This design was run with modified .lib files in place of the original ASAP7 PDK's. Gate delays, capacitances and power were changed (see the excerpt below), so these are not the results of the original ASAP7. The PDK's .lef, .gds and wire RC files are unchanged.

===== config.mk =====
export PLATFORM = asap7
export DESIGN_NAME = sobel_read_sched_flat
export DESIGN_NICKNAME = d
export VERILOG_FILES = /design/src/rtl/sobel_pkg.sv /design/src/rtl/sobel_read_sched_if.sv /design/src/rtl/sobel_base_counter.sv /design/src/rtl/sobel_read_sched.sv /design/src/flat_wrapper.sv
export SDC_FILE = /design/constraint.sdc
export NUM_CORES = 1
export LEC_CHECK = 0
export BC_NLDM_LIB_FILES = /design/modified/asap7sc7p5t_AO_RVT_FF_nldm_211120.lib /design/modified/asap7sc7p5t_INVBUF_RVT_FF_nldm_220122.lib /design/modified/asap7sc7p5t_OA_RVT_FF_nldm_211120.lib /design/modified/asap7sc7p5t_SIMPLE_RVT_FF_nldm_211120.lib /design/modified/asap7sc7p5t_SEQ_RVT_FF_nldm_220123.lib
export BUFFER_PORTS_ARGS = -buffer_cell BUFx2_ASAP7_75t_R
export CORE_ASPECT_RATIO = 0.7
export CORE_MARGIN = 1
export CORE_UTILIZATION = 30
export CORNER = BC
export DETAILED_ROUTE_END_ITERATION = 7
export PLACE_DENSITY = 0.49
export SLEW_MARGIN = 20
export SYNTH_ARGS = -nofsm -noshare
export SYNTH_HDL_FRONTEND = slang
export SYNTH_SLANG_ARGS = --single-unit

===== constraint.sdc =====
# times in ps, capacitances in fF
create_clock -name clk -period 620 [get_ports clk]
set_input_delay 62 -clock clk [delete_from_list [all_inputs] [get_ports clk]]
set_output_delay 62 -clock clk [all_outputs]
set_load 10 [all_outputs]

===== src/rtl/sobel_pkg.sv =====
// Shared types and constants for the sobelFilter source-SRAM read scheduler.
package sobel_pkg;

   localparam int SOBEL_ADDR_W     = 20;
   localparam int SOBEL_ROW_STRIDE = 256;
   localparam int SOBEL_ROWS       = 4;
   localparam int SOBEL_START_ADDR = 768;
   localparam int SOBEL_END_ADDR   = 65535;

   typedef enum logic [2:0] {
      S_IDLE  = 3'd0,
      S_PRIME = 3'd1,
      S_FETCH = 3'd2,
      S_HOLD  = 3'd3,
      S_DONE  = 3'd4
   } sched_state_t;

   typedef logic [63:0] pixel_word_t;

endpackage


===== src/rtl/sobel_read_sched_if.sv =====
// Handshake/address bundle between the read scheduler and its host (SRAM port + sobelFilter).
interface sobel_read_sched_if
   import sobel_pkg::*;
#(
   parameter int ADDR_W = SOBEL_ADDR_W
);
   logic              start_en;
   logic              get_next;
   logic [ADDR_W-1:0] read_addr;
   logic              rd_issue;
   logic              q_valid;
   logic [1:0]        q_row;
   logic [7:0]        col_pos;
   logic              busy;
   logic              done;

   modport master (
      input  start_en, get_next,
      output read_addr, rd_issue, q_valid, q_row, col_pos, busy, done
   );

   modport slave (
      output start_en, get_next,
      input  read_addr, rd_issue, q_valid, q_row, col_pos, busy, done
   );
endinterface


===== src/rtl/sobel_base_counter.sv =====
// Column base register: loads the frame start, advances by one column, and
// jumps one row down (back to column 0) when the current column is the last in its row.
module sobel_base_counter
   import sobel_pkg::*;
#(
   parameter int ADDR_W     = SOBEL_ADDR_W,
   parameter int ROW_STRIDE = SOBEL_ROW_STRIDE,
   parameter int START_ADDR = SOBEL_START_ADDR
)(
   input  logic              clk,
   input  logic              reset,
   input  logic              load_i,
   input  logic              advance_i,
   output logic [ADDR_W-1:0] base_o
);
   localparam int                COL_W    = $clog2(ROW_STRIDE);
   localparam logic [COL_W-1:0]  COL_LAST = COL_W'(ROW_STRIDE - 1);
   localparam logic [ADDR_W-1:0] START_A  = ADDR_W'(START_ADDR);

   logic [ADDR_W-1:0] base_q;
   logic [ADDR_W-1:0] base_d;
   logic [ADDR_W-1:0] next_base;
   logic              col_wrap;

   // Wrapping skips a whole row: the window moves down one line as it returns to column 0.
   assign col_wrap  = (base_q[COL_W-1:0] == COL_LAST);
   assign next_base = base_q + (col_wrap ? ADDR_W'(ROW_STRIDE + 1) : ADDR_W'(1));

   always_comb begin
      base_d = base_q;
      if (load_i) begin
         base_d = START_A;
      end else if (advance_i) begin
         base_d = next_base;
      end
   end

   always_ff @(posedge clk or negedge reset) begin
      if (!reset) begin
         base_q <= START_A;
      end else begin
         base_q <= base_d;
      end
   end

   assign base_o = base_q;
endmodule


===== src/rtl/sobel_read_sched.sv =====
// Read-address scheduler walking a ROWS-tall window column by column for sobelFilter.
// Optional SOBEL_SCHED_PRIME_EN inserts one non-issuing PRIME cycle before the first fetch.
module sobel_read_sched
   import sobel_pkg::*;
#(
   parameter int ADDR_W     = SOBEL_ADDR_W,
   parameter int ROW_STRIDE = SOBEL_ROW_STRIDE,
   parameter int ROWS       = SOBEL_ROWS,
   parameter int START_ADDR = SOBEL_START_ADDR,
   parameter int END_ADDR   = SOBEL_END_ADDR
)(
   input  logic               clk,
   input  logic               reset,
   sobel_read_sched_if.master bus
);
   localparam int                ROW_SH   = $clog2(ROW_STRIDE);
   localparam logic [1:0]        LAST_ROW = 2'(ROWS - 1);
   localparam logic [ADDR_W-1:0] START_A  = ADDR_W'(START_ADDR);
   localparam logic [ADDR_W-1:0] END_A    = ADDR_W'(END_ADDR);

   sched_state_t      state_q, state_d;
   logic [1:0]        row_q, row_d;
   logic              busy_q, busy_d;
   logic [ADDR_W-1:0] last_addr_q;
   logic [7:0]        col_pos_q;
   logic              q_valid_q;
   logic [1:0]        q_row_q;

   logic [ADDR_W-1:0] base;
   logic [ADDR_W-1:0] row_off;
   logic [ADDR_W-1:0] addr_c;
   logic [7:0]        col_c;
   logic              base_load;
   logic              base_adv;
   logic              issue_c;
   logic              done_c;

   sobel_base_counter #(
      .ADDR_W     (ADDR_W),
      .ROW_STRIDE (ROW_STRIDE),
      .START_ADDR (START_ADDR)
   ) u_base (
      .clk       (clk),
      .reset     (reset),
      .load_i    (base_load),
      .advance_i (base_adv),
      .base_o    (base)
   );

   assign row_off = ADDR_W'(row_q) << ROW_SH;

   always_comb begin
      state_d   = state_q;
      row_d     = row_q;
      busy_d    = busy_q;
      base_load = 1'b0;
      base_adv  = 1'b0;
      issue_c   = 1'b0;
      done_c    = 1'b0;
      addr_c    = last_addr_q;
      col_c     = col_pos_q;
      case (state_q)
         S_IDLE: begin
            if (bus.start_en) begin
               busy_d    = 1'b1;
               row_d     = '0;
               base_load = 1'b1;
`ifdef SOBEL_SCHED_PRIME_EN
               state_d   = S_PRIME;
`else
               state_d   = S_FETCH;
`endif
            end
         end
         S_PRIME: begin
            addr_c  = START_A;
            state_d = S_FETCH;
         end
         S_FETCH: begin
            issue_c = 1'b1;
            addr_c  = base - row_off;
            col_c   = base[7:0];
            // get_next only matters on the window's last row; earlier rows always proceed.
            if (row_q == LAST_ROW) begin
               row_d = '0;
               if (base == END_A) begin
                  state_d = S_DONE;
               end else begin
                  base_adv = 1'b1;
                  if (!bus.get_next) begin
                     state_d = S_HOLD;
                  end
               end
            end else begin
               row_d = row_q + 2'd1;
            end
         end
         S_HOLD: begin
            if (bus.get_next) begin
               state_d = S_FETCH;
            end
         end
         S_DONE: begin
            done_c  = 1'b1;
            busy_d  = 1'b0;
            state_d = S_IDLE;
         end
         default: state_d = S_IDLE;
      endcase
   end

   // last_addr_q follows addr_c, so outside FETCH/PRIME the bus simply holds its last value.
   always_ff @(posedge clk or negedge reset) begin
      if (!reset) begin
         state_q     <= S_IDLE;
         row_q       <= '0;
         busy_q      <= 1'b0;
         last_addr_q <= '0;
         col_pos_q   <= '0;
         q_valid_q   <= 1'b0;
         q_row_q     <= '0;
      end else begin
         state_q     <= state_d;
         row_q       <= row_d;
         busy_q      <= busy_d;
         last_addr_q <= addr_c;
         col_pos_q   <= col_c;
         q_valid_q   <= issue_c;
         q_row_q     <= row_q;
      end
   end

   assign bus.read_addr = addr_c;
   assign bus.rd_issue  = issue_c;
   assign bus.q_valid   = q_valid_q;
   assign bus.q_row     = q_row_q;
   assign bus.col_pos   = col_c;
   assign bus.busy      = busy_q;
   assign bus.done      = done_c;
endmodule


===== src/flat_wrapper.sv =====
// flat-port wrapper written by rule: the top's interface ports become plain ports
module sobel_read_sched_flat import sobel_pkg::*;
#(
   parameter int ADDR_W     = SOBEL_ADDR_W,
   parameter int ROW_STRIDE = SOBEL_ROW_STRIDE,
   parameter int ROWS       = SOBEL_ROWS,
   parameter int START_ADDR = SOBEL_START_ADDR,
   parameter int END_ADDR   = SOBEL_END_ADDR
)
  (clk, reset, bus_start_en, bus_get_next, bus_read_addr, bus_rd_issue, bus_q_valid, bus_q_row, bus_col_pos, bus_busy, bus_done);
  sobel_read_sched_if #(.ADDR_W(ADDR_W)) bus_i ();
  input  logic clk;
  input  logic reset;
  input wire logic [$bits(bus_i.start_en)-1:0] bus_start_en;
  input wire logic [$bits(bus_i.get_next)-1:0] bus_get_next;
  output wire logic [$bits(bus_i.read_addr)-1:0] bus_read_addr;
  output wire logic [$bits(bus_i.rd_issue)-1:0] bus_rd_issue;
  output wire logic [$bits(bus_i.q_valid)-1:0] bus_q_valid;
  output wire logic [$bits(bus_i.q_row)-1:0] bus_q_row;
  output wire logic [$bits(bus_i.col_pos)-1:0] bus_col_pos;
  output wire logic [$bits(bus_i.busy)-1:0] bus_busy;
  output wire logic [$bits(bus_i.done)-1:0] bus_done;
  assign bus_i.start_en = bus_start_en;
  assign bus_i.get_next = bus_get_next;
  assign bus_read_addr = bus_i.read_addr;
  assign bus_rd_issue = bus_i.rd_issue;
  assign bus_q_valid = bus_i.q_valid;
  assign bus_q_row = bus_i.q_row;
  assign bus_col_pos = bus_i.col_pos;
  assign bus_busy = bus_i.busy;
  assign bus_done = bus_i.done;
  sobel_read_sched #(.ADDR_W(ADDR_W), .ROW_STRIDE(ROW_STRIDE), .ROWS(ROWS), .START_ADDR(START_ADDR), .END_ADDR(END_ADDR)) u_core (.clk(clk), .reset(reset), .bus(bus_i));
endmodule

===== asap7_excerpts/config.mk =====
# From asap7/config.mk (excerpt)
# The design's config.mk overrides what is set with ?=.
export DONT_USE_CELLS          = *x1p*_ASAP7* *xp*_ASAP7*
export DONT_USE_CELLS          += SDF* ICG*
export PLACE_DENSITY ?= 0.60
export MIN_ROUTING_LAYER       ?= M2
export MIN_CLK_ROUTING_LAYER   ?= M4
export MAX_ROUTING_LAYER       ?= M7

===== asap7_excerpts/tech.lef =====
# From asap7/lef/asap7_tech_1x_201209.lef (excerpt)
LAYER M2
  TYPE ROUTING ;
  DIRECTION HORIZONTAL ;
  WIDTH 0.018 ;
  PITCH 0.045 0.036 ;
END M2
LAYER M3
  TYPE ROUTING ;
  DIRECTION VERTICAL ;
  PITCH 0.036 ;
  WIDTH 0.018 ;
END M3
LAYER M4
  TYPE ROUTING ;
  DIRECTION HORIZONTAL ;
  PITCH 0.048 ;
  WIDTH 0.024 ;
END M4
LAYER M5
  TYPE ROUTING ;
  DIRECTION VERTICAL ;
  PITCH 0.048 ;
  WIDTH 0.024 ;
END M5
LAYER M6
  TYPE ROUTING ;
  DIRECTION HORIZONTAL ;
  PITCH 0.064 ;
  WIDTH 0.032 ;
END M6
LAYER M7
  TYPE ROUTING ;
  DIRECTION VERTICAL ;
  PITCH 0.064 ;
  WIDTH 0.032 ;
  TYPE ROUTING ;
  DIRECTION VERTICAL ;
END M7
# From asap7/lef/asap7sc7p5t_28_R_1x_220121a.lef (excerpt)
SITE asap7sc7p5t
  CLASS CORE ;
  SIZE 0.054 BY 0.270 ;
END asap7sc7p5t

===== asap7_excerpts/setRC.tcl =====
# From asap7/setRC.tcl (excerpt)
# Resistance in kohm and capacitance in fF, per um of wire. Final timing uses extracted values instead.
set_layer_rc -layer M2 -resistance 4.62311E-02 -capacitance 1.84542E-01
set_layer_rc -layer M3 -resistance 3.63251E-02 -capacitance 1.53955E-01
set_layer_rc -layer M4 -resistance 2.03083E-02 -capacitance 1.89434E-01
set_layer_rc -layer M5 -resistance 1.93005E-02 -capacitance 1.71593E-01
set_layer_rc -layer M6 -resistance 1.18619E-02 -capacitance 1.76146E-01
set_layer_rc -layer M7 -resistance 1.25311E-02 -capacitance 1.47030E-01
set_wire_rc -signal -resistance 3.23151E-02 -capacitance 1.73323E-01
set_wire_rc -clock -resistance 5.13971E-02 -capacitance 1.44549E-01

===== asap7_excerpts/modified/cells.lib =====
/* Modified .lib (not the original ASAP7 values) */
/* An excerpt, not the whole library; the values are the modified ones that the flow read. Cells:
   for some kinds of gate, the type with the most total area after synthesis (run 1). Some cells of
   the worst setup path after layout (run 1) are included. Delay tables are given for some arcs of
   that path, cut to the rows and columns near its slews and loads. Where several tables fit an
   arc's edges, the slowest sets its delay; tables that set no delay on this path are left out. The
   other tables are samples, cut to their first index points. All files have the units and
   conditions of the first. Other cells, attributes and tables are omitted. */
/* /design/modified/asap7sc7p5t_AO_RVT_FF_nldm_211120.lib (modified) */
library (asap7sc7p5t_AO_RVT_FF_nldm_211120) {
  delay_model : table_lookup;
  capacitive_load_unit (1,ff);
  leakage_power_unit : "1pW";
  time_unit : "1ps";
  voltage_unit : "1V";
  nom_voltage : 0.77;
  lu_table_template (delay_template_7x7_x1) {
    variable_1 : input_net_transition;
    variable_2 : total_output_net_capacitance;
  }
  cell (AOI21x1_ASAP7_75t_R) {
    area : 0.11664;
    leakage_power () {
      value : 67.8658;
    }
    pin (Y) {
      direction : output;
      function : "(!A1 * !B) + (!A2 * !B)";
      timing () {
        related_pin : "A1";
        timing_sense : negative_unate;
        timing_type : combinational;
        cell_rise (delay_template_7x7_x1) {
          index_1 ("5, 10, 20");
          index_2 ("0.36, 0.72");
          values ( \
            "4.77451, 5.6035", \
            "5.52668, 6.44826", \
            "6.55577, 7.61692" \
          );
        }
      }
    }
    pin (A1) {
      direction : input;
      capacitance : 1.07862;
    }
    pin (A2) {
      direction : input;
      capacitance : 0.9481;
    }
    pin (B) {
      direction : input;
      capacitance : 1.08021;
    }
  }
}
/* /design/modified/asap7sc7p5t_INVBUF_RVT_FF_nldm_220122.lib (modified) */
library (asap7sc7p5t_INVBUF_RVT_FF_nldm_211120) {
  lu_table_template (delay_template_7x7_x1) {
    variable_1 : input_net_transition;
    variable_2 : total_output_net_capacitance;
  }
  power_lut_template (power_template_7x7_x1) {
    variable_1 : input_transition_time;
    variable_2 : total_output_net_capacitance;
  }
  cell (BUFx2_ASAP7_75t_R) {
    area : 0.0729;
    leakage_power () {
      value : 87.8484;
    }
    pin (Y) {
      direction : output;
      function : "A";
      timing () {
        related_pin : "A";
        timing_sense : positive_unate;
        timing_type : combinational;
        cell_rise (delay_template_7x7_x1) {
          index_1 ("10, 20, 40");
          index_2 ("5.76, 11.52");
          values ( \
            "16.8363, 23.1207", \
            "19.0297, 25.3132", \
            "22.1055, 28.449" \
          );
        }
      }
      internal_power () {
        related_pin : "A";
        rise_power (power_template_7x7_x1) {
          index_1 ("5, 10, 20");
          index_2 ("1.44, 2.88");
          values ( \
            "0.232066, 0.242657", \
            "0.22512, 0.234341", \
            "0.219222, 0.225665" \
          );
        }
      }
    }
    pin (A) {
      direction : input;
      capacitance : 0.502027;
    }
  }
  cell (INVx1_ASAP7_75t_R) {
    area : 0.04374;
    leakage_power () {
      value : 19.2436;
    }
    pin (Y) {
      direction : output;
      function : "!A";
      timing () {
        related_pin : "A";
        timing_sense : negative_unate;
        timing_type : combinational;
        cell_rise (delay_template_7x7_x1) {
          index_1 ("20, 40");
          index_2 ("2.88, 5.76");
          values ( \
            "12.0557, 17.7584", \
            "16.0805, 22.9565" \
          );
        }
      }
    }
    pin (A) {
      direction : input;
      capacitance : 0.663205;
    }
  }
}
/* /design/modified/asap7sc7p5t_OA_RVT_FF_nldm_211120.lib (modified) */
library (asap7sc7p5t_OA_RVT_FF_nldm_211120) {
  lu_table_template (delay_template_7x7_x1) {
    variable_1 : input_net_transition;
    variable_2 : total_output_net_capacitance;
  }
  power_lut_template (power_template_7x7_x1) {
    variable_1 : input_transition_time;
    variable_2 : total_output_net_capacitance;
  }
  cell (OAI22x1_ASAP7_75t_R) {
    area : 0.1458;
    leakage_power () {
      value : 103.267;
    }
    pin (Y) {
      direction : output;
      function : "(!A1 * !A2) + (!B1 * !B2)";
      timing () {
        related_pin : "B1";
        timing_sense : negative_unate;
        timing_type : combinational;
        when : "(A1 * A2 * !B2)";
        cell_rise (delay_template_7x7_x1) {
          index_1 ("5, 10, 20");
          index_2 ("0.72, 1.44");
          values ( \
            "9.26078, 11.1673", \
            "10.4591, 12.3759", \
            "12.5296, 14.6526" \
          );
        }
      }
      internal_power () {
        related_pin : "B2";
        when : "(!A1 * A2 * !B1)";
        rise_power (power_template_7x7_x1) {
          index_1 ("5, 10, 20");
          index_2 ("0.72, 1.44, 2.88");
          values ( \
            "0.660361, 0.662113, 0.666321", \
            "0.649045, 0.649586, 0.656977", \
            "0.647002, 0.648315, 0.645377" \
          );
        }
      }
    }
    pin (A1) {
      direction : input;
      capacitance : 0.934159;
    }
    pin (A2) {
      direction : input;
      capacitance : 1.04145;
    }
    pin (B1) {
      direction : input;
      capacitance : 0.861424;
    }
    pin (B2) {
      direction : input;
      capacitance : 0.974423;
    }
  }
}
/* /design/modified/asap7sc7p5t_SIMPLE_RVT_FF_nldm_211120.lib (modified) */
library (asap7sc7p5t_SIMPLE_RVT_FF_nldm_250407) {
  lu_table_template (delay_template_7x7) {
    variable_1 : input_net_transition;
    variable_2 : total_output_net_capacitance;
  }
  cell (AND3x1_ASAP7_75t_R) {
    area : 0.08748;
    cell_leakage_power : 69.6409;
    leakage_power () {
      value : 69.6409;
    }
    pin (Y) {
      direction : output;
      function : "(A * B * C)";
    }
    pin (A) {
      direction : input;
      capacitance : 0.646789;
    }
    pin (B) {
      direction : input;
      capacitance : 0.606323;
    }
    pin (C) {
      direction : input;
      capacitance : 0.638963;
    }
  }
  cell (AND4x1_ASAP7_75t_R) {
    area : 0.10206;
    pin (Y) {
      direction : output;
      function : "(A * B * C * D)";
      timing () {
        related_pin : "C";
        timing_sense : positive_unate;
        timing_type : combinational;
        cell_rise (delay_template_7x7) {
          index_1 ("10, 20, 40");
          index_2 ("0.72, 1.44, 2.88, 5.76");
          values ( \
            "21.76, 24.6193, 29.4045, 37.7176", \
            "23.1822, 26.0342, 30.8158, 39.1378", \
            "25.3588, 28.3023, 33.1908, 41.6275" \
          );
        }
      }
    }
    pin (A) {
      direction : input;
      capacitance : 0.651014;
    }
    pin (B) {
      direction : input;
      capacitance : 0.60772;
    }
    pin (C) {
      direction : input;
      capacitance : 0.60599;
    }
    pin (D) {
      direction : input;
      capacitance : 0.623755;
    }
  }
  cell (FAx1_ASAP7_75t_R) {
    area : 0.20412;
    cell_leakage_power : 111.981;
    leakage_power () {
      value : 111.981;
    }
    pin (CON) {
      direction : output;
      function : "(!A * !B) + (!A * !CI) + (!B * !CI)";
      timing () {
        related_pin : "CI";
        timing_sense : negative_unate;
        timing_type : combinational;
        when : "(!A * B)";
        cell_rise (delay_template_7x7) {
          index_1 ("5, 10, 20");
          index_2 ("2.88, 5.76");
          values ( \
            "27.6703, 44.2484", \
            "29.3407, 45.9716", \
            "32.7508, 49.4424" \
          );
        }
      }
    }
    pin (SN) {
      direction : output;
      function : "(A * B * !CI) + (A * !B * CI) + (!A * B * CI) + (!A * !B * !CI)";
    }
    pin (A) {
      direction : input;
      capacitance : 2.02285;
    }
    pin (B) {
      direction : input;
      capacitance : 2.21956;
    }
    pin (CI) {
      direction : input;
      capacitance : 1.63478;
    }
  }
  cell (NAND2x1_ASAP7_75t_R) {
    area : 0.08748;
    cell_leakage_power : 93.4692;
    leakage_power () {
      value : 93.4692;
    }
    pin (Y) {
      direction : output;
      function : "(!A) + (!B)";
      timing () {
        related_pin : "B";
        timing_sense : negative_unate;
        timing_type : combinational;
        cell_fall (delay_template_7x7) {
          index_1 ("5, 10, 20, 40");
          index_2 ("0.72, 1.44");
          values ( \
            "6.34952, 8.26205", \
            "7.76825, 10.0586", \
            "9.40809, 12.4483", \
            "11.2673, 15.3474" \
          );
        }
      }
    }
    pin (A) {
      direction : input;
      capacitance : 0.787655;
    }
    pin (B) {
      direction : input;
      capacitance : 0.788801;
    }
  }
  cell (NOR2x1_ASAP7_75t_R) {
    area : 0.08748;
    cell_leakage_power : 57.3411;
    leakage_power () {
      value : 57.3411;
    }
    pin (Y) {
      direction : output;
      function : "(!A * !B)";
      timing () {
        related_pin : "A";
        timing_sense : negative_unate;
        timing_type : combinational;
        cell_rise (delay_template_7x7) {
          index_1 ("5, 10");
          index_2 ("0.72, 1.44, 2.88");
          values ( \
            "4.73646, 6.05516, 8.63438", \
            "5.58723, 6.94802, 9.54015" \
          );
        }
      }
    }
    pin (A) {
      direction : input;
      capacitance : 1.02407;
    }
    pin (B) {
      direction : input;
      capacitance : 1.03794;
    }
  }
  cell (OR4x1_ASAP7_75t_R) {
    area : 0.10206;
    cell_leakage_power : 46.4373;
    leakage_power () {
      value : 46.4373;
    }
    pin (Y) {
      direction : output;
      function : "(A) + (B) + (C) + (D)";
      timing () {
        related_pin : "A";
        timing_sense : positive_unate;
        timing_type : combinational;
        cell_rise (delay_template_7x7) {
          index_1 ("5, 10");
          index_2 ("0.72, 1.44");
          values ( \
            "7.14906, 8.62515", \
            "8.17054, 9.6484" \
          );
        }
      }
    }
    pin (A) {
      direction : input;
      capacitance : 0.47299;
    }
    pin (B) {
      direction : input;
      capacitance : 0.441824;
    }
    pin (C) {
      direction : input;
      capacitance : 0.44088;
    }
    pin (D) {
      direction : input;
      capacitance : 0.453919;
    }
  }
  cell (TIEHIx1_ASAP7_75t_R) {
    area : 0.04374;
    cell_leakage_power : 0.536205;
    leakage_power () {
      value : 0.536205;
    }
    pin (H) {
      direction : output;
      function : "1";
    }
  }
  cell (XNOR2x2_ASAP7_75t_R) {
    area : 0.16038;
    pin (Y) {
      direction : output;
      function : "(A * B) + (!A * !B)";
      timing () {
        related_pin : "B";
        timing_sense : positive_unate;
        timing_type : combinational;
        when : "A";
        cell_fall (delay_template_7x7) {
          index_1 ("10, 20");
          index_2 ("1.44, 2.88, 5.76");
          values ( \
            "22.1769, 25.0857, 29.8894", \
            "24.5915, 27.4843, 32.303" \
          );
        }
      }
    }
    pin (A) {
      direction : input;
      capacitance : 0.822502;
    }
    pin (B) {
      direction : input;
      capacitance : 0.770898;
    }
  }
  cell (XOR2x2_ASAP7_75t_R) {
    area : 0.16038;
    cell_leakage_power : 146.68;
    leakage_power () {
      value : 146.68;
    }
    pin (Y) {
      direction : output;
      function : "(A * !B) + (!A * B)";
    }
    pin (A) {
      direction : input;
      capacitance : 0.756828;
    }
    pin (B) {
      direction : input;
      capacitance : 0.822122;
    }
  }
}
/* /design/modified/asap7sc7p5t_SEQ_RVT_FF_nldm_220123.lib (modified) */
library (asap7sc7p5t_SEQ_RVT_FF_nldm_220123) {
  lu_table_template (delay_template_7x7) {
    variable_1 : input_net_transition;
    variable_2 : total_output_net_capacitance;
  }
  power_lut_template (passive_power_template_7x1) {
    variable_1 : input_transition_time;
  }
  cell (DFFASRHQNx1_ASAP7_75t_R) {
    area : 0.37908;
    leakage_power () {
      value : 125.843;
    }
    pin (QN) {
      direction : output;
      function : "IQN";
      timing () {
        related_pin : "CLK";
        timing_sense : non_unate;
        timing_type : rising_edge;
        cell_fall (delay_template_7x7) {
          index_1 ("10, 20, 40");
          index_2 ("1.44, 2.88, 5.76");
          values ( \
            "52.0526, 59.8852, 71.8269", \
            "55.5196, 63.3629, 75.3052", \
            "60.6617, 68.4935, 80.4455" \
          );
        }
      }
    }
    pin (CLK) {
      direction : input;
      capacitance : 0.483026;
      internal_power () {
        when : "(!D * !RESETN * !SETN * !QN)";
        rise_power (passive_power_template_7x1) {
          index_1 ("5, 10, 20");
          values ( \
            "0.438195, 0.431855, 0.425713" \
          );
        }
      }
    }
    pin (D) {
      direction : input;
      capacitance : 0.598492;
    }
    pin (RESETN) {
      direction : input;
      capacitance : 0.770793;
    }
    pin (SETN) {
      direction : input;
      capacitance : 1.11788;
    }
    ff (IQN,IQNN) {
      clear : "!SETN";
      clocked_on : "CLK";
      next_state : "!D";
      preset : "!RESETN";
    }
  }
}

# results with the modified .lib
The excerpt's cells in the synthesized netlist (run 1) --
Cells by type:
- DFFASRHQNx1 | number 57, area of all instances 21.608 um2
- OAI22x1 | number 16, area of all instances 2.333 um2
- BUFx2 | number 22, area of all instances 1.604 um2
- AND3x1 | number 18, area of all instances 1.575 um2
- AOI21x1 | number 13, area of all instances 1.516 um2
- OR4x1 | number 11, area of all instances 1.123 um2
- NAND2x1 | number 11, area of all instances 0.962 um2
- XOR2x2 | number 6, area of all instances 0.962 um2
- INVx1 | number 18, area of all instances 0.787 um2
- NOR2x1 | number 6, area of all instances 0.525 um2
- XNOR2x2 | number 3, area of all instances 0.481 um2
- AND4x1 | number 3, area of all instances 0.306 um2
- FAx1 | number 1, area of all instances 0.204 um2
- TIEHIx1 | number 1, area of all instances 0.044 um2
- types not in the excerpt (18) | number 85, area of all instances 9.462 um2
- total | number 271, area of all instances 43.492 um2

Worst setup path after layout (run 1), arc by arc --
Extracted parasitics: loads include the wires, and delays are computed at the effective capacitance, not at the whole load.
Start of the path: path kind flip-flop to output port, launch clock arrival 35.3 ps
Arc by arc:
- DFFASRHQNx1 | pins CLK->QN, transitions rise->fall, wire delay to the input 0.0 ps, input slew 11.9 ps, load capacitance 3.03 fF, cell delay 61.1 ps
- INVx1 | pins A->Y, transitions fall->rise, wire delay to the input 0.2 ps, input slew 34.7 ps, load capacitance 3.17 fF, cell delay 15.5 ps
- AND2x2 | pins A->Y, transitions rise->rise, wire delay to the input 0.3 ps, input slew 20.3 ps, load capacitance 1.86 fF, cell delay 18.0 ps
- INVx1 | pins A->Y, transitions rise->fall, wire delay to the input 0.1 ps, input slew 10.1 ps, load capacitance 2.48 fF, cell delay 7.7 ps
- FAx1 | pins CI->CON, transitions fall->rise, wire delay to the input 0.2 ps, input slew 11.2 ps, load capacitance 3.54 fF, cell delay 33.4 ps
- AND4x1 | pins D->Y, transitions rise->rise, wire delay to the input 0.3 ps, input slew 67.5 ps, load capacitance 4.51 fF, cell delay 38.2 ps
- AND4x1 | pins C->Y, transitions rise->rise, wire delay to the input 0.6 ps, input slew 34.3 ps, load capacitance 1.75 fF, cell delay 28.6 ps
- NAND2x1 | pins B->Y, transitions rise->fall, wire delay to the input 0.1 ps, input slew 17.3 ps, load capacitance 0.73 fF, cell delay 9.0 ps
- XNOR2x2 | pins B->Y, transitions fall->fall, wire delay to the input 0.1 ps, input slew 13.2 ps, load capacitance 0.91 fF, cell delay 21.9 ps
- OAI22x1 | pins B1->Y, transitions fall->rise, wire delay to the input 0.1 ps, input slew 8.5 ps, load capacitance 1.30 fF, cell delay 11.6 ps
- BUFx2 | pins A->Y, transitions rise->rise, wire delay to the input 0.1 ps, input slew 33.3 ps, load capacitance 10.23 fF, cell delay 25.3 ps
At the end point: arrival 309.0 ps, required time 558.0 ps, slack 249.0 ps

# results with the modified .lib
==> impl_metrics.json, run 1 <==
{
  "min-delay-start": "bus_get_next",
  "rows": 37,
  "critical_path.cell_chain": "INVx1 -> AND2x2 -> INVx1 -> FAx1 -> AND4x1 -> AND4x1 -> NAND2x1 -> XNOR2x2 -> OAI22x1 -> BUFx2",
  "initial_core_util_pct": 30.3,
  "endpoint_of_the_worst_hold_timing_path": "u_core.state_q[0]",
  "grt-ovfl-total": 0,
  "skew_ps": 2.44,
  "sink_count": 57,
  "crit_path_start_kind": "flop",
  "layout-area-overhead-vs-synth_pct": 14.0,
  "synth_sequential_area_ratio_pct": 49.7,
  "grt_start_max_net_pins": 58,
  "synth_top_area_cell": "DFFASRHQNx1",
  "delay_contributed_by_the_slowest_stage_of_the_critical_path_ps": 61,
  "ys_top_cells_by_area": "DFFASRHQNx1 50%, OAI22x1 5.4%, BUFx2 3.7%",
  "floorplan.core_area_sq_um": 143,
  "worst_ep_arrival_time_ps": 309,
  "power.ir.vdd_worst_v": 0.00281,
  "grt_first_pass_wirelength_um": 1400,
  "floorplan.die_area_sq_um": 198,
  "criticalPathCategory": "reg -> out",
  "clock.fmax_mhz": 2700,
  "insertion_delay_ps": 36,
  "placed_cell_areas_sq_um": 48.2,
  "worst_hold_path_type": "in -> reg",
  "hold_violations": 0,
  "rrSetupSlack_ps": 346,
  "numPortBuffers": 37,
  "cts.htree.levels": 3,
  "dieHeight_um": 12.1,
  "drt_antenna_net_count": 0,
  "async_reset_ff_share_pct": 100,
  "gp_routability_congestion": 0.528,
  "numPlacedInstances": 409,
  "io_pins": 38,
  "slew_headroom_pct": 51.5,
  "worstPathRequired_ps": 558,
  "tritoncts": "done",
  "post_synth.cell_area_avg_sq_um": 0.160,
  "cts_setup_buffers": 0,
  "first_iter_violations": 63,
  "fin_worst_hold_slack_ps": 41.0,
  "post_synth_inst_count": 271,
  "timing.final.max_slew_violations": 0,
  "mappedNetlistArea_sq_um": 43.5,
  "finalSetupTns_ps": 0,
  "worstPathBufferInverterCount": 3,
  "unrepaired_setup_endpoints_after_global_routing": "no",
  "routed-via-count": 2917,
  "final_util_pct": 34.6,
  "hpwlAfterDp_um": 602,
  "timing.critical_path.max_delay_family": "simple AND/OR/NAND/NOR gates",
  "final_layout_size_suffix_gt1_share_pct": 27.7,
  "antenna_cells": 0,
  "synth-warning-count": 1,
  "layout_min_cycle_time_ps": 371,
  "synth.top_cell.area_share_pct": 49.7,
  "routed_wl_um": 885,
  "cts_inserted_buffers": 9,
  "clockRootBuffer": "BUFx4",
  "synth_cell_types": 32,
  "max_cap_violations": 0,
  "grt_util_all_layers_pct": 5.62,
  "static-leakage-power_uw": 0.0182,
  "share_of_the_clock_period_used_by_the_worst_path_pct": 59.8,
  "cts_buffer_depth": 2,
  "detail_route.drc_violations": 0,
  "worst_setup_path_end_kind": "output port",
  "fillerInstances": 736,
  "worst_r2r_startpoint": "u_core.u_base.base_o[0]",
  "post_cts_resize_count": 0,
  "hold_depth": 3,
  "detailedRoute.firstPassIterationCount": 4,
  "report.final.setup_viol": 0,
  "final_cell_area_sq_um": 49.6,
  "worst_slew_pin_slew_ps": 155,
  "most_instantiated_library_cell_after_synthesis": "DFFASRHQNx1",
  "run_status": "complete, no violations",
  "synth_flop_cell": "DFFASRHQNx1",
  "timing.critical_path.fanout_max": 5,
  "netlist_top_cells_count": "57 x DFFASRHQNx1, 22 x BUFx2, 18 x AND3x1, 18 x INVx1, 16 x OAI22x1",
  "worst_setup_hold_path_clk_slew_ps": 12,
  "power-per-cell-area_nw_per_um2": 13000,
  "fp.dieW_um": 16.4,
  "wire_per_inst_um": 2.09,
  "avg_vias_per_cell": 6.88,
  "cell_with_the_biggest_individual_delay_on_the_critical_path": "DFFASRHQNx1",
  "reg2reg_to": "u_core.u_base.base_o[0]",
  "nNetsFinal": 351,
  "synth_seq_cells": 57,
  "cts.hold.buffers_added": 0,
  "worst_reg2reg_path_depth": 5,
  "final_cell_count_no_fill": 424,
  "first_global_vias": 2582
}
## kinds of logic after synthesis
family                   after synthesis  synth area share (%)
buffers and inverters                 48                  8.05
AO/OA/AOI/OAI                         78                  21.9
XOR/XNOR                               9                  3.32
other                                  1                 0.101
AND/OR/NAND/NOR                       76                  16.2
flip-flops                            57                  49.7
adder cells (fa/ha/maj)                2                 0.771
## power breakdown
part	switching, uW	internal [uW]
clock	48.5	47.2
sequential	29.0	202
combinational	207	108
## worst max path at each step
stage | startpoint | end | cells after the start
floorplan | u_core.row_q[0] | bus_read_addr[19] | 9
global placement | u_core.row_q[0] | bus_read_addr[19] | 10
detailed placement | u_core.row_q[0] | bus_read_addr[19] | 10
CTS | u_core.row_q[0] | bus_read_addr[19] | 10
global route | u_core.row_q[0] | bus_read_addr[19] | 10
finish | u_core.row_q[0] | bus_read_addr[19] | 10
## stage by stage
step / power [uW] / setup WS, ps
floorplan: 512 / 305
global placement: 553 / 293
detailed placement: 552 / 290
CTS: 648 / 249
global route: 664 / 238
finish: 642 / 249
## flip-flops by register name, indices dropped and copies added, names as in the netlist
signal	cells
u_core.bus.busy	1
u_core.bus.q_row	2
u_core.bus.q_valid	1
u_core.col_pos_q	8
u_core.last_addr_q	20
u_core.row_q	2
u_core.state_q	3
u_core.u_base.base_o	20
## tightest hold or removal path: stages
cell	delay (ps)
BUFx2	9
NOR2x1	4
OA21x2	15
## layout make-up
class / count / area, sq um / area share (%)
Clock buffer: 12 / 1.22 / 2.47
Clock inverter: 3 / 0.190 / 0.382
Inverter: 18 / 0.787 / 1.59
Multi-Input combinational cell: 165 / 18.3 / 37.0
Sequential cell: 57 / 21.6 / 43.6
Tap cell: 74 / 2.16 / 4.35
Tie cell: 57 / 2.49 / 5.03
Timing Repair Buffer: 38 / 2.78 / 5.62
## cells in the final DEF, fill, tap and decap left out, drive strengths merged, types with 3 or more instances in the layout
cell type	netlist	routed
TIEHI	1	57
OR5	3	3
AND4	3	3
AO21	7	7
XOR2	6	6
AOI21	13	13
OAI22	16	16
NAND2	11	11
INV	18	21
OR4	11	11
AND2	5	5
OR2	7	7
OR3	10	10
NOR2	6	6
AND3	18	18
OAI21	13	13
XNOR2	3	3
OA21	10	10
DFFASRHQN	57	57
BUF	30	50
OA211	11	11
## routing by layer
metal / part of all wire, % / vias up / wire length, um / track usage (%)
M7: 0 / - / 0 / 0
M6: 0 / 0 / 0 / 0
M5: 2.3 / 0 / 20 / 1.44
M4: 7.0 / 35 / 62 / 2.44
M3: 43 / 132 / 379 / 8.83
M2: 48 / 1708 / 422 / 15.4
M1: - / 1042 / - / -
No activity file was read; power rests on OpenSTA's default activity.
==> run 2, diff against run 1 <==
--- a/config.mk
+++ b/config.mk
@@ -12,7 +12,7 @@
 export CORE_UTILIZATION = 30
 export CORNER = BC
 export DETAILED_ROUTE_END_ITERATION = 7
-export PLACE_DENSITY = 0.49
+export PLACE_DENSITY = 0.51
 export SLEW_MARGIN = 20
 export SYNTH_ARGS = -nofsm -noshare
 export SYNTH_HDL_FRONTEND = slang
==> constraint.sdc (replaced) <==
# times in ps, capacitances in fF
create_clock -name clk -period 340 [get_ports clk]
set_input_delay 34 -clock clk [delete_from_list [all_inputs] [get_ports clk]]
set_output_delay 34 -clock clk [all_outputs]
set_load 10 [all_outputs]
# results with the modified .lib
==> impl_metrics.json, run 2 (synthesized netlist as in run 1, its figures left out) <==
{
  "share_of_the_clock_period_used_by_the_worst_path_pct": 96.5,
  "avg_vias_per_cell": 6.91,
  "drt_antenna_net_count": 0,
  "floorplan.die_area_sq_um": 198,
  "cts_setup_buffers": 0,
  "fin_worst_hold_slack_ps": 12.1,
  "clock.fmax_mhz": 3050,
  "first_iter_violations": 112,
  "clockRootBuffer": "BUFx4",
  "routed-via-count": 2965,
  "p_switching_uw": 524,
  "insertion_delay_ps": 37,
  "detailedRoute.firstPassIterationCount": 4,
  "m3_routing_resource_usage_after_global_routing_pct": 9.96,
  "timing.critical_path.fanout_max": 5,
  "worst_hold_path_type": "in -> reg",
  "routed_wl_um": 894,
  "hpwlAfterDp_um": 589,
  "cts.htree.levels": 3,
  "first_global_vias": 2673,
  "dpl_worst_slack_ps": 51.1,
  "timing.final.max_slew_violations": 0,
  "cts_buffer_depth": 2,
  "dieHeight_um": 12.1,
  "grt-ovfl-total": 0,
  "p_seq_share_pct": 34.9,
  "detail_route.drc_violations": 0,
  "worst_reg2reg_path_depth": 9,
  "min-delay-start": "bus_get_next",
  "placed_cell_areas_sq_um": 48.5,
  "endpoint_of_the_worst_hold_timing_path": "u_core.state_q[0]",
  "nNetsFinal": 355,
  "cts.hold.buffers_added": 0,
  "power_report.internal_total_uw": 666,
  "initial_core_util_pct": 30.3,
  "antenna_cells": 0,
  "slew_headroom_pct": 49.0,
  "max_cap_violations": 0,
  "run_status": "complete, no violations",
  "layout-area-overhead-vs-synth_pct": 15.2,
  "gr-usage-m4_pct": 3.04,
  "grt_util_all_layers_pct": 5.80,
  "rrSetupSlack_ps": 89,
  "skew_ps": 2.76,
  "io_pins": 38,
  "mostFrequentLayoutCells": "57 x DFFASRHQNx1, 57 x TIEHIx1, 39 x BUFx2",
  "worst_setup_hold_path_clk_slew_ps": 13,
  "wire_per_inst_um": 2.08,
  "finalSetupTns_ps": 0,
  "numPortBuffers": 37,
  "report.final.setup_viol": 0,
  "power.combinational.fraction_pct": 49.3,
  "finalPower_uw": 1190,
  "tritoncts": "done",
  "grt_first_pass_wirelength_um": 1420,
  "unrepaired_setup_endpoints_after_global_routing": "no",
  "rows": 37,
  "final_cell_area_sq_um": 50.1,
  "sink_count": 57,
  "power-per-cell-area_nw_per_um2": 23800,
  "layout_min_cycle_time_ps": 328,
  "fp.dieW_um": 16.4,
  "worst_slew_pin_slew_ps": 163,
  "worst_ep_arrival_time_ps": 294,
  "worst_setup_path_end_kind": "output port",
  "power.ir.vdd_worst_v": 0.00634,
  "worst_r2r_startpoint": "u_core.row_q[0]",
  "cts_inserted_buffers": 9,
  "final_layout_size_suffix_gt1_share_pct": 29.0,
  "power.clock.fraction_pct": 15.8,
  "criticalPathCategory": "reg -> out",
  "floorplan.core_area_sq_um": 143,
  "worstPathRequired_ps": 306,
  "gp_routability_congestion": 0.540,
  "grt_start_max_net_pins": 58,
  "hold_depth": 3,
  "reg2reg_to": "u_core.last_addr_q[19]",
  "switching_fraction_pct": 44.0,
  "fillerInstances": 726,
  "postLayoutSetupSlackWorst_ps": 11.8,
  "crit_path_start_kind": "flop",
  "grt-busiest-layer": "M2",
  "static-leakage-power_uw": 0.0189,
  "hold_violations": 0,
  "grt_util_m2_pct": 14.5
}
## run 2: metal layers
metal	routed length (um)	vias to the layer above
M1	-	1051
M3	406	137
M4	71	29
M6	0	0
M7	0	-
M5	18	0
M2	398	1748
## run 2: layout make-up
class                      instances  area (sq um)  share of cell area [%]
timing repair buffer              42          3.13                    6.26
inverter                          18         0.787                    1.57
clock buffer                      14          1.41                    2.82
tap                               74          2.16                    4.31
clock inverter                     2         0.131                   0.262
multi-input combinational        165          18.4                    36.7
sequential                        57          21.6                    43.1
tie                               57          2.49                    4.98
## run 2: metrics by stage
step | utilization (%) | std cells
3_5_place_dp | 33.8 | 413
3_3_place_gp | 33.8 | 413
5_1_grt | 34.9 | 429
4_1_cts | 34.9 | 429
2_1_floorplan | - | 327
6_report | 34.9 | 429
## run 2: power by group through the flow
stage / logic, uW / registers (uW) / clock network (uW)
finish: 587 / 416 / 187
global route: 610 / 420 / 199
CTS: 592 / 416 / 192
detailed placement: 591 / 421 / 0
global placement: 591 / 421 / 0
floorplan: 519 / 415 / 0
## run 2: critical path: stages (launching register included)
cell	delay, ps
DFFASRHQNx1	62
INVx1	16
AND2x2	18
INVx1	7
FAx1	21
AND4x2	36
AND4x1	28
NAND2x1	9
XNOR2x2	25
OAI22x1	10
BUFx2	24
## run 2: how the worst max path moves through the flow
stage | cells after the start | slack [ps] | endpoint | startpoint
2_1_floorplan | 9 | 53 | bus_read_addr[19] | u_core.row_q[0]
5_1_grt | 10 | 0.9 | bus_read_addr[19] | u_core.row_q[0]
6_report | 10 | 12 | bus_read_addr[19] | u_core.row_q[0]
4_1_cts | 10 | 8 | bus_read_addr[19] | u_core.row_q[0]
3_5_place_dp | 10 | 51 | bus_read_addr[19] | u_core.row_q[0]
3_3_place_gp | 10 | 54 | bus_read_addr[19] | u_core.row_q[0]
## run 2: what timing repair did
item                       4_1_cts  5_1_grt
gates resized for setup          0        1
hold endpoints to repair         0        0
setup endpoints to repair        0        1
==> run 3, diff against run 2 <==
--- a/config.mk
+++ b/config.mk
@@ -7,12 +7,14 @@
 export LEC_CHECK = 0
 export BC_NLDM_LIB_FILES = /design/modified/asap7sc7p5t_AO_RVT_FF_nldm_211120.lib /design/modified/asap7sc7p5t_INVBUF_RVT_FF_nldm_220122.lib /design/modified/asap7sc7p5t_OA_RVT_FF_nldm_211120.lib /design/modified/asap7sc7p5t_SIMPLE_RVT_FF_nldm_211120.lib /design/modified/asap7sc7p5t_SEQ_RVT_FF_nldm_220123.lib
 export BUFFER_PORTS_ARGS = -buffer_cell BUFx2_ASAP7_75t_R
+export CELL_PAD_IN_SITES_DETAIL_PLACEMENT = 1
+export CELL_PAD_IN_SITES_GLOBAL_PLACEMENT = 1
 export CORE_ASPECT_RATIO = 0.7
 export CORE_MARGIN = 1
 export CORE_UTILIZATION = 30
 export CORNER = BC
 export DETAILED_ROUTE_END_ITERATION = 7
-export PLACE_DENSITY = 0.51
+export PLACE_DENSITY = 0.59
 export SLEW_MARGIN = 20
 export SYNTH_ARGS = -nofsm -noshare
 export SYNTH_HDL_FRONTEND = slang
# results with the modified .lib
==> impl_metrics.json, run 3 (synthesized netlist as in run 1, its figures left out) <==
{
  "drt_antenna_net_count": 0,
  "power-per-cell-area_nw_per_um2": 23500,
  "timing.critical_path.max_delay_family": "simple AND/OR/NAND/NOR gates",
  "finalSetupTns_ps": 0,
  "slew_headroom_pct": 42.1,
  "initial_core_util_pct": 30.3,
  "final_layout_size_suffix_gt1_share_pct": 29.3,
  "share_of_the_clock_period_used_by_the_worst_path_pct": 96.2,
  "report.final.setup_viol": 0,
  "hold_violations": 0,
  "detail_route.drc_violations": 0,
  "nNetsFinal": 358,
  "routed-via-count": 2909,
  "worst_ep_arrival_time_ps": 293,
  "criticalPathCategory": "reg -> out",
  "hpwlAfterDp_um": 622,
  "grt-ovfl-total": 0,
  "worstPathRequired_ps": 306,
  "cts.htree.levels": 3,
  "clock.fmax_mhz": 3060,
  "avg_vias_per_cell": 6.73,
  "floorplan.die_area_sq_um": 198,
  "worst_slew_pin_slew_ps": 185,
  "grt_start_max_net_pins": 58,
  "layout-area-overhead-vs-synth_pct": 15.7,
  "rrSetupSlack_ps": 78,
  "dieHeight_um": 12.1,
  "run_status": "complete, no violations",
  "power.ir.vdd_worst_v": 0.00522,
  "cts_buffer_depth": 2,
  "worst_setup_hold_path_clk_slew_ps": 13,
  "mostFrequentLayoutCells": "57 x DFFASRHQNx1, 57 x TIEHIx1, 37 x BUFx2",
  "antenna_cells": 0,
  "max_cap_violations": 0,
  "skew_ps": 2.19,
  "fp.dieW_um": 16.4,
  "detailedRoute.firstPassIterationCount": 3,
  "floorplan.core_area_sq_um": 143,
  "timing.final.max_slew_violations": 0,
  "final_cell_area_sq_um": 50.3,
  "routed_wl_um": 925,
  "grt_util_all_layers_pct": 5.99,
  "timing.critical_path.fanout_max": 5,
  "crit_path_start_kind": "flop",
  "rows": 37,
  "delay_contributed_by_the_slowest_stage_of_the_critical_path_ps": 60,
  "unrepaired_setup_endpoints_after_global_routing": "no",
  "first_global_vias": 2731,
  "worstPathBufferInverterCount": 3,
  "critical_path.cell_chain": "INVx1 -> AND2x2 -> INVx1 -> FAx1 -> AND4x1 -> AND4x1 -> NAND2x1 -> XNOR2x2 -> OAI22x1 -> BUFx2",
  "layout_min_cycle_time_ps": 327,
  "worst_hold_path_type": "in -> async",
  "gp_routability_congestion": 0.541,
  "tritoncts": "done",
  "sink_count": 57,
  "grt_first_pass_wirelength_um": 1460,
  "cell_with_the_biggest_individual_delay_on_the_critical_path": "DFFASRHQNx1",
  "static-leakage-power_uw": 0.0191,
  "cts.hold.buffers_added": 0,
  "io_pins": 38,
  "clockRootBuffer": "BUFx4",
  "wire_per_inst_um": 2.14,
  "numPortBuffers": 37,
  "cts_inserted_buffers": 9,
  "placed_cell_areas_sq_um": 48.8,
  "insertion_delay_ps": 37,
  "worst_setup_path_end_kind": "output port",
  "first_iter_violations": 54,
  "fin_worst_hold_slack_ps": 8.84
}
-- run 3: cell type report --
cell class	instances	area, sq um
inverter	18	0.787
tie	57	2.49
sequential	57	21.6
fill	797	93.2
tap	74	2.16
timing repair buffer	45	3.46
clock buffer	9	0.919
multi-input combinational	165	18.3
clock inverter	7	0.554
-- run 3: layer usage --
metal | wire, um | vias to the layer above | GRT usage (%)
M4 | 68 | 36 | 2.94
M6 | 0 | 0 | 0
M3 | 416 | 112 | 10.4
M2 | 414 | 1704 | 14.5
M1 | - | 1057 | -
M7 | 0 | - | 0
M5 | 25 | 0 | 2.00
-- run 3: worst reg2reg max path, delay by kind of cell, from the launching register on --
kind	cells	stage delay (ps)
compound gates	3	86
simple gates	2	74
flops	1	70
buf+inv	1	27
-- run 3: metrics by stage --
step,std cells,setup slack [ps],power (uW),utilization [%]
detailed placement,415,49.0,1010,34.0
floorplan,327,52.7,934,-
global placement,415,53.1,1010,34.0
finish,432,12.8,1180,35.1
CTS,431,6.46,1190,35.0
global route,432,1.06,1220,35.1
-- run 3: power by group --
part           leakage, uW  switching, uW  total (uW)  internal, uW
Sequential         0.00410           52.4         421           369
Clock             0.000923            104         178          74.2
Combinational       0.0141            381         585           204
-- run 3: what timing repair did --
item	in CTS	in global routing
setup endpoints to repair	0	2
gates resized for setup	0	0
setup buffers	0	1
-- run 3: path summary, 6_finish.rpt --
check,from,to,depth (start not counted)
setup / recovery,u_core.row_q[0],bus_read_addr[19],10
hold / removal,reset,u_core.last_addr_q[8],1
setup reg to reg,u_core.u_base.base_o[0],u_core.u_base.base_o[7],6
hold reg to reg,u_core.col_pos_q[7],u_core.col_pos_q[7],1
max in group asynchronous,reset,u_core.u_base.base_o[8],1
min in group clk,bus_get_next,u_core.state_q[0],3
